**config.mk**
```make
export PLATFORM = ihp-sg13g2
export DESIGN_NAME = ysyx_22040895_exe_mem_stage
export DESIGN_NICKNAME = d
export VERILOG_FILES = /design/src/rtl/ysyx_22040895_exe_mem_stage.sv
export SDC_FILE = /design/constraint.sdc
export NUM_CORES = 1
export LEC_CHECK = 0
export BUFFER_PORTS_ARGS = -buffer_cell sg13g2_buf_2
export CORE_ASPECT_RATIO = 0.6
export CORE_MARGIN = 20
export CORE_UTILIZATION = 45
export DETAILED_ROUTE_END_ITERATION = 12
export HOLD_SLACK_MARGIN = 0.05
export PLACE_DENSITY = 0.75
export SLEW_MARGIN = 5
export SYNTH_ARGS = -nofsm -noshare
export SYNTH_HDL_FRONTEND = slang
export SYNTH_SLANG_ARGS = --single-unit
```
**constraint.sdc**
```tcl
create_clock -name clk -period 20.5 [get_ports clk]
set_clock_uncertainty 0.1 [all_clocks]
set_input_delay 1.025 -clock clk [delete_from_list [all_inputs] [get_ports clk]]
set_output_delay 1.025 -clock clk [all_outputs]
set_load 0.01 [all_outputs]
```
**src/rtl/ysyx_22040895_exe_mem_stage.sv**
```systemverilog
// Execute-to-memory stage: final result selection, branch/jump resolution and
// a two-entry skid buffer toward the memory stage, plus a registered redirect pulse.
module ysyx_22040895_exe_mem_stage #(
  parameter int XLEN          = 64,
  parameter bit RESET_PC_ZERO = 1'b1
) (
  input  logic            clk,
  input  logic            rst,
  input  logic            flush_i,
  input  logic            valid_i,
  output logic            ready_o,
  input  logic [XLEN-1:0] alu_result_i,
  input  logic            lt_i,
  input  logic            ltu_i,
  input  logic            zero_i,
  input  logic            wordop_i,
  input  logic            is_branch_i,
  input  logic            is_jal_i,
  input  logic            is_jalr_i,
  input  logic [2:0]      funct3_i,
  input  logic [XLEN-1:0] pc_i,
  input  logic [XLEN-1:0] imm_i,
  input  logic [4:0]      rd_i,
  input  logic            rd_wen_i,
  input  logic            mem_ren_i,
  input  logic            mem_wen_i,
  input  logic [1:0]      mem_size_i,
  input  logic            mem_unsigned_i,
  input  logic [XLEN-1:0] store_data_i,
  output logic            valid_o,
  input  logic            ready_i,
  output logic [XLEN-1:0] result_o,
  output logic [4:0]      rd_o,
  output logic            rd_wen_o,
  output logic            mem_ren_o,
  output logic            mem_wen_o,
  output logic [1:0]      mem_size_o,
  output logic            mem_unsigned_o,
  output logic [XLEN-1:0] store_data_o,
  output logic [XLEN-1:0] pc_o,
  output logic            redirect_o,
  output logic [XLEN-1:0] redirect_pc_o,
  output logic [1:0]      fsm_state
);

  typedef enum logic [1:0] {
    EMPTY = 2'd0,
    ONE   = 2'd1,
    FULL  = 2'd2
  } state_e;

  typedef struct packed {
    logic [XLEN-1:0] result;
    logic [4:0]      rd;
    logic            rd_wen;
    logic            mem_ren;
    logic            mem_wen;
    logic [1:0]      mem_size;
    logic            mem_unsigned;
    logic [XLEN-1:0] store_data;
    logic [XLEN-1:0] pc;
  } pkt_t;

  localparam int PKT_W = $bits(pkt_t);
  localparam logic [PKT_W-1:0] PKT_RST = RESET_PC_ZERO ? {PKT_W{1'b0}} : {PKT_W{1'b1}};
  localparam logic [XLEN-1:0] X_RST = RESET_PC_ZERO ? {XLEN{1'b0}} : {XLEN{1'b1}};
  localparam logic [XLEN-1:0] FOUR = {{(XLEN-3){1'b0}}, 3'd4};
  localparam logic [XLEN-1:0] LSB_CLR = ~{{(XLEN-1){1'b0}}, 1'b1};

  // Handshake: a packet moves on a cycle where valid and ready are both high at
  // the rising edge; flush vetoes the input side. valid_o never drops and packet
  // fields never change while the memory stage holds ready_i low.
  state_e state, state_next;
  logic   ready_q;
  pkt_t   main_q, skid_q, incoming;
  logic   in_acc, out_acc;
  logic   load_main, load_skid, promote;
  logic   br_taken, take;
  logic   redirect_q;
  logic [XLEN-1:0] redirect_pc_q, target, word_ext;

  assign in_acc  = valid_i & ready_q & ~flush_i;
  assign out_acc = valid_o & ready_i;

  assign word_ext = {{(XLEN-32){alu_result_i[31]}}, alu_result_i[31:0]};

  always_comb begin
    incoming              = '0;
    incoming.rd           = rd_i;
    incoming.rd_wen       = rd_wen_i;
    incoming.mem_ren      = mem_ren_i;
    incoming.mem_wen      = mem_wen_i;
    incoming.mem_size     = mem_size_i;
    incoming.mem_unsigned = mem_unsigned_i;
    incoming.store_data   = store_data_i;
    incoming.pc           = pc_i;
    if (is_jal_i || is_jalr_i) incoming.result = pc_i + FOUR;
    else if (wordop_i)         incoming.result = word_ext;
    else                       incoming.result = alu_result_i;
  end

  always_comb begin
    br_taken = 1'b0;
    case (funct3_i)
      3'b000:  br_taken = zero_i;
      3'b001:  br_taken = ~zero_i;
      3'b100:  br_taken = lt_i;
      3'b101:  br_taken = ~lt_i;
      3'b110:  br_taken = ltu_i;
      3'b111:  br_taken = ~ltu_i;
      default: br_taken = 1'b0;
    endcase
  end

  assign take   = (is_branch_i & br_taken) | is_jal_i | is_jalr_i;
  // The ALU already formed rs1 + imm for jalr; only bit 0 needs clearing.
  assign target = is_jalr_i ? (alu_result_i & LSB_CLR) : (pc_i + imm_i);

  always_comb begin
    state_next = state;
    load_main  = 1'b0;
    load_skid  = 1'b0;
    promote    = 1'b0;
    if (flush_i) begin
      state_next = EMPTY;
    end else begin
      case (state)
        EMPTY: if (in_acc) begin
          state_next = ONE;
          load_main  = 1'b1;
        end
        ONE: begin
          if (in_acc && out_acc) begin
            load_main = 1'b1;
          end else if (in_acc) begin
            state_next = FULL;
            load_skid  = 1'b1;
          end else if (out_acc) begin
            state_next = EMPTY;
          end
        end
        FULL: if (out_acc) begin
          state_next = ONE;
          promote    = 1'b1;
        end
        default: state_next = EMPTY;
      endcase
    end
  end

  always_ff @(posedge clk or posedge rst) begin
    if (rst) begin
      state   <= EMPTY;
      ready_q <= 1'b1;
      main_q  <= pkt_t'(PKT_RST);
      skid_q  <= pkt_t'(PKT_RST);
    end else begin
      state   <= state_next;
      ready_q <= (state_next != FULL);
      if (load_main)    main_q <= incoming;
      else if (promote) main_q <= skid_q;
      if (load_skid)    skid_q <= incoming;
    end
  end

  // Redirect follows the in-accept, not the output side, so it fires even when
  // the packet lands in the skid entry.
  always_ff @(posedge clk or posedge rst) begin
    if (rst) begin
      redirect_q    <= 1'b0;
      redirect_pc_q <= X_RST;
    end else begin
      redirect_q <= in_acc & take;
      if (in_acc && take) redirect_pc_q <= target;
    end
  end

  assign ready_o        = ready_q;
  assign valid_o        = (state != EMPTY);
  assign result_o       = main_q.result;
  assign rd_o           = main_q.rd;
  assign rd_wen_o       = main_q.rd_wen;
  assign mem_ren_o      = main_q.mem_ren;
  assign mem_wen_o      = main_q.mem_wen;
  assign mem_size_o     = main_q.mem_size;
  assign mem_unsigned_o = main_q.mem_unsigned;
  assign store_data_o   = main_q.store_data;
  assign pc_o           = main_q.pc;
  assign redirect_o     = redirect_q;
  assign redirect_pc_o  = redirect_pc_q;
  assign fsm_state      = state;

endmodule

```
After elaboration in Yosys (flattened, before gate mapping):

Cells that the tools add are included.

* flip-flop bits (word level): 474
* bits in latches: 0
* memory bits (writable): 0
* bits in read-only memories: 0
* logic and storage cells: 73
* memories kept: 0

* $add $sub $neg: 2
* $mul: 0
* div/mod/pow operators: 0
* magnitude comparators: 0
* equal/unequal tests: 8
* shifts and indexed selects: 0
* muxes and demuxes: 23
* bitwise logic cells: 11
* reduce and logical (&&, ||, !) cells: 7

Operators by type and width (number)
* $mux 203: 2
* $mux 64: 3
* $add 64x3->64 const B: 1
* $add 64x64->64: 1
* $eq 3x3->1 const B: 4
* $mux 2: 6
* $mux 1: 9
* $pmux 1 s6: 1
* $pmux 2 s3: 1
* $and 1x1->1: 5
* $not 1->1: 4
* $reduce_bool 2->1: 2
* $eq 3x1->1 const B: 1
* $logic_not 3->1: 1
* $eq 2x1->1 const B: 1
* $eq 2x2->1 const B: 1
* $logic_and 1x1->1: 2
* $logic_not 2->1: 1
* $ne 2x2->1 const B: 1
* $or 1x1->1: 2
* $pmux 1 s2: 1
* $logic_or 1x1->1: 1

Logic depth before layout (Yosys ltp):

* word-level depth: 8
* mapped depth: 23
* gate-level depth less buffers: 16

Least setup slack after synthesis:

Ideal clock, no wire load.

* path kind: input port to flip-flop
* start point: input port pc_i[5]
* end point: register skid_q[202] (netlist bit)
* arrival: 3.647 ns
* data required time: 20.282 ns
* setup slack: 16.635 ns
* cell stages on the path: 22
* buffers on the path: 7
* path through: buf_16 and4_1 buf_8 nand4_1 or4_1 buf_4 nor4_2 and4_1 buf_8 nand4_1 buf_4 nor3_2 nand4_1 nor2_2 and2_2 buf_8 and4_1 buf_8 nand3_1 xor2_1 a21oi_2 mux2_1

* cells in the longest elaborated chain, start to end: 2

Ends and longest elaborated chain
* start: declaration: RTL line 21 `input logic [XLEN-1:0] pc_i,`
* $add 64x3->64: RTL line 97 `if (is_jal_i || is_jalr_i) incoming.result = pc_i + FOUR;`
* $mux 64: RTL line 97
* end signal: assignment: RTL line 156 `skid_q <= pkt_t'(PKT_RST);`
* end signal: assignment: RTL line 162 `if (load_skid) skid_q <= incoming;`
* end: declaration: RTL line 75 `pkt_t main_q, skid_q, incoming;`

Every way passes these cells.
A chain may end at the register's enable or synchronous reset.

Final worst setup path:

* start point: input port pc_i[0]
* end point: register redirect_pc_q[63] (netlist: redirect_pc_o[63])

* cells in the longest elaborated chain, start to end: 2

Ends and longest elaborated chain
* $add 64x64->64: RTL line 117 `assign target = is_jalr_i ? (alu_result_i & LSB_CLR) : (pc_i + imm_i);`
* $mux 64: RTL line 117
* end signal: assignment: RTL line 174 `if (in_acc && take) redirect_pc_q <= target;`
* end: declaration: RTL line 80 `logic [XLEN-1:0] redirect_pc_q, target, word_ext;`

Every way passes these cells.

==> impl_metrics.csv <==
group,metric,value,unit
status,run_status,"finished, violations left",
status,violations,"max-fanout violations",
power_and_ir_drop,leakagePower,3299,nW
setup_path,arrival,4.40,ns
route,detail_route.wl_per_cell,33.52,µm
setup_path,start_kind,"input pin",
route,drtAntennaViolNets,0,
final_layout,post-route-util,0.5442,
final_layout,antenna_cells,0,
setup_path,critical_path.endpoint_type,"flop",
final_layout,layout-drive-gt1-share,0.1778,
yosys,netlist_area,0.04728,mm²
final_layout,syn_to_final_growth,18.24,%
timing,hold_viol_final,0,
timing,fin_setup_tns,0,ns
global_route,grt.overflow.total,0,
clock_tree,cts-resized-gates,0,
die,die_h,291.1,µm
power_and_ir_drop,power_density,53.91,mW/mm²
clock_tree,root_buffer,"buf_16",
power_and_ir_drop,ir_drop,1.822,mV
route,totalWireLength,121200,µm
clock_tree,clockBufferDepth,3,
yosys,synth.distinct_cells,36,
global_route,grt_pass1_vias,23370,
run,cap_violations,0,
final_layout,final-seq-area,0.02322,mm²
placed_design,dp_hpwl,98940,µm
yosys,ys_seq_area_frac,0.4911,
yosys,yosysTopAreaCellShare,0.4911,
power_and_ir_drop,fin_total_pwr,3.014,mW
clock_tree,ctsHtreeMaxLevel,4,
timing,fanout_violations,1,
yosys,synth_area_per_cell,16.08,µm²
route,dr.pass1.iters,5,
timing,post-route-period-util,0.2102,
clock_tree,cts_setup_buffers,0,
timing,max_slew_margin,0.8018,
timing,max_freq,232.1,MHz
die,die_w,458.5,µm
yosys,ys_ff_latch,474,
clock_tree,hold_buffers,0,
clock_tree,clk_latency,0.32,ns
clock_tree,cts_tree,"done",
final_layout,nFillCells,5612,
die,initial_core_util,0.4603,
setup_path,cp.required,20.59,ns
route,route.detailed.drc,0,
final_layout,multi_input_area,0.02127,mm²
clock_tree,clkTransAtPathRegs,0.02,ns
timing,setup_violations,0,
die,ioPinCount,554,
route,via_count,22900,
route,drt-vias-per-instance,6.332,
placed_design,port_buffers,553,
clock_tree,cts_buffers,77,
setup_path,crit_path_max_fanout,7,
die,core-area,0.1027,mm²
min_path,min_path_type,"flop to flop",
die,taps,0,
setup_path,path_class,"input pin to flop",
clock_tree,cts.sinks,474,
global_route,grt_pass1_wl,176300,µm
global_route,antenna_found_initial,0,
yosys,synth_area_leaders,"dfrbpq_1 49%, a21oi_1 11%, mux2_1 7.0%, nor2_1 6.5%, buf_1 3.5%",
final_layout,final_nets,3895,
route,drt_iter0_markers,1329,
timing,whs,0.1808,ns
global_route,grt_use_total,0.1132,
placed_design,globalplace.congestion,0.5578,
die,row_count,65,
timing,rsz0062_at_grt,"false",
timing,worst_pin_slew,0.4970,ns
yosys,synth_largest_area_cell,"dfrbpq_1",
timing,drv_slew,0,
timing,fin_crit,4.309,ns
die,dieArea,0.1335,mm²
yosys,synth_nets,3222,
yosys,ys_warn_count,1,
yosys,postSynthCellCount,2940,
global_route,grt_max_degree,17,
==> report_power, final <==
group | switching, mW | total (mW) | internal, mW
clock network | 0.292 | 0.875 | 0.581
logic | 0.264 | 0.489 | 0.224
registers | 0.0898 | 1.65 | 1.56
==> layout by cell type, fill, tap and decap left out <==
master	instances
a21oi_1	576
buf_2	553
dfrbpq_1	474
nor2_1	421
buf_1	333
nand2_1	193
mux2_1	183
and2_1	161
o21ai_1	157
xnor2_1	106
buf_16	82
xor2_1	71
nand3_1	49
inv_1	48
a21o_1	39
nor3_1	30
nand2b_1	22
or2_1	19
a221oi_1	18
nand4_1	17
nor2b_1	13
a22oi_1	11
and4_1	6
and3_1	6
or4_1	5
or3_1	5
nand3b_1	5
nor4_1	5
nor3_2	2
a21oi_2	2
nor4_2	2
nor2_2	1
and2_2	1
==> cell usage after synthesis, drive strengths merged <==
cell type    number
dfrbpq          474
o21ai           157
nor2b            13
nor2            422
nand2           193
a221oi           18
or3               5
a22oi            11
nand4            17
a21oi           578
nor3             32
nand2b           22
xnor2           106
nand3            49
xor2             71
and4              6
dlygate4sd2       1
nand3b            5
a21o             39
mux2            183
inv              48
and3              6
or4               5
or2              19
nor4              7
and2            162
buf             291
==> layer usage <==
layer   routed length (µm)  global-route usage  share of wire
Metal3               54930              0.1887           0.45
Metal2               62460              0.2693           0.52
Metal5                 169           0.0003805         0.0014
Metal4                3656            0.002004          0.030
==> sequential cells by signal, indices dropped and copies added (netlist names), 2 cells and up <==
signal and cells:
fsm_state 2, pc_o 64, result_o 64, store_data_o 64, mem_size_o 2, redirect_pc_o 64, skid_q 203, rd_o 5
==> layout make-up <==
type / instances / share of cell area
timing repair buffer: 886 / 0.1330
multi-input combinational: 2126 / 0.3804
clock buffer: 82 / 0.06653
sequential: 474 / 0.4154
inverter: 48 / 0.004674
==> critical path: stages <==
cell	delay, ns
buf_2	0.09
a21oi_1	0.08
o21ai_1	0.20
o21ai_1	0.33
a221oi_1	0.28
a221oi_1	0.37
a21o_1	0.32
a21oi_2	0.16
o21ai_1	0.19
nand4_1	0.23
a221oi_1	0.25
nor3_2	0.12
a221oi_1	0.20
nor4_1	0.12
nor3_1	0.18
mux2_1	0.20
nand3_1	0.04
==> metrics by stage <==
step           cells  setup slack [ns]  cell area, µm²
6_report        3616             16.19           55900
3_3_place_gp    3534             15.95           52180
3_5_place_dp    3534             15.89           52180
2_1_floorplan   2940             11.20           47280
5_1_grt         3616             15.82           55900
4_1_cts         3616             16.23           55900
==> cells by family (layout without fill, tap and decap cells) <==
logic type,Yosys count,count (layout),synth area share
AND/OR/NAND/NOR,963,963,0.1655
buffers and inverters,340,1016,0.05906
AO/OA/AOI/OAI,803,803,0.1598
XOR/XNOR,177,177,0.05434
flip-flops,474,474,0.4911
multiplexers,183,183,0.07023
==> final timing paths <==
kind	slack [ns]	from	to	cells after the start
worst max-delay path	16.19	pc_i[0]	redirect_pc_o[63]	17
worst min-delay path	0.18	skid_q[140]	skid_q[140]	2
worst max register to register	17.79	ready_o	pc_o[20]	15
worst min register to register	0.18	skid_q[140]	skid_q[140]	2
max in group asynchronous	18.02	rst	skid_q[46]	7
min in group asynchronous	1.20	rst	skid_q[63]	3
Power figures use the tool's default switching activity.
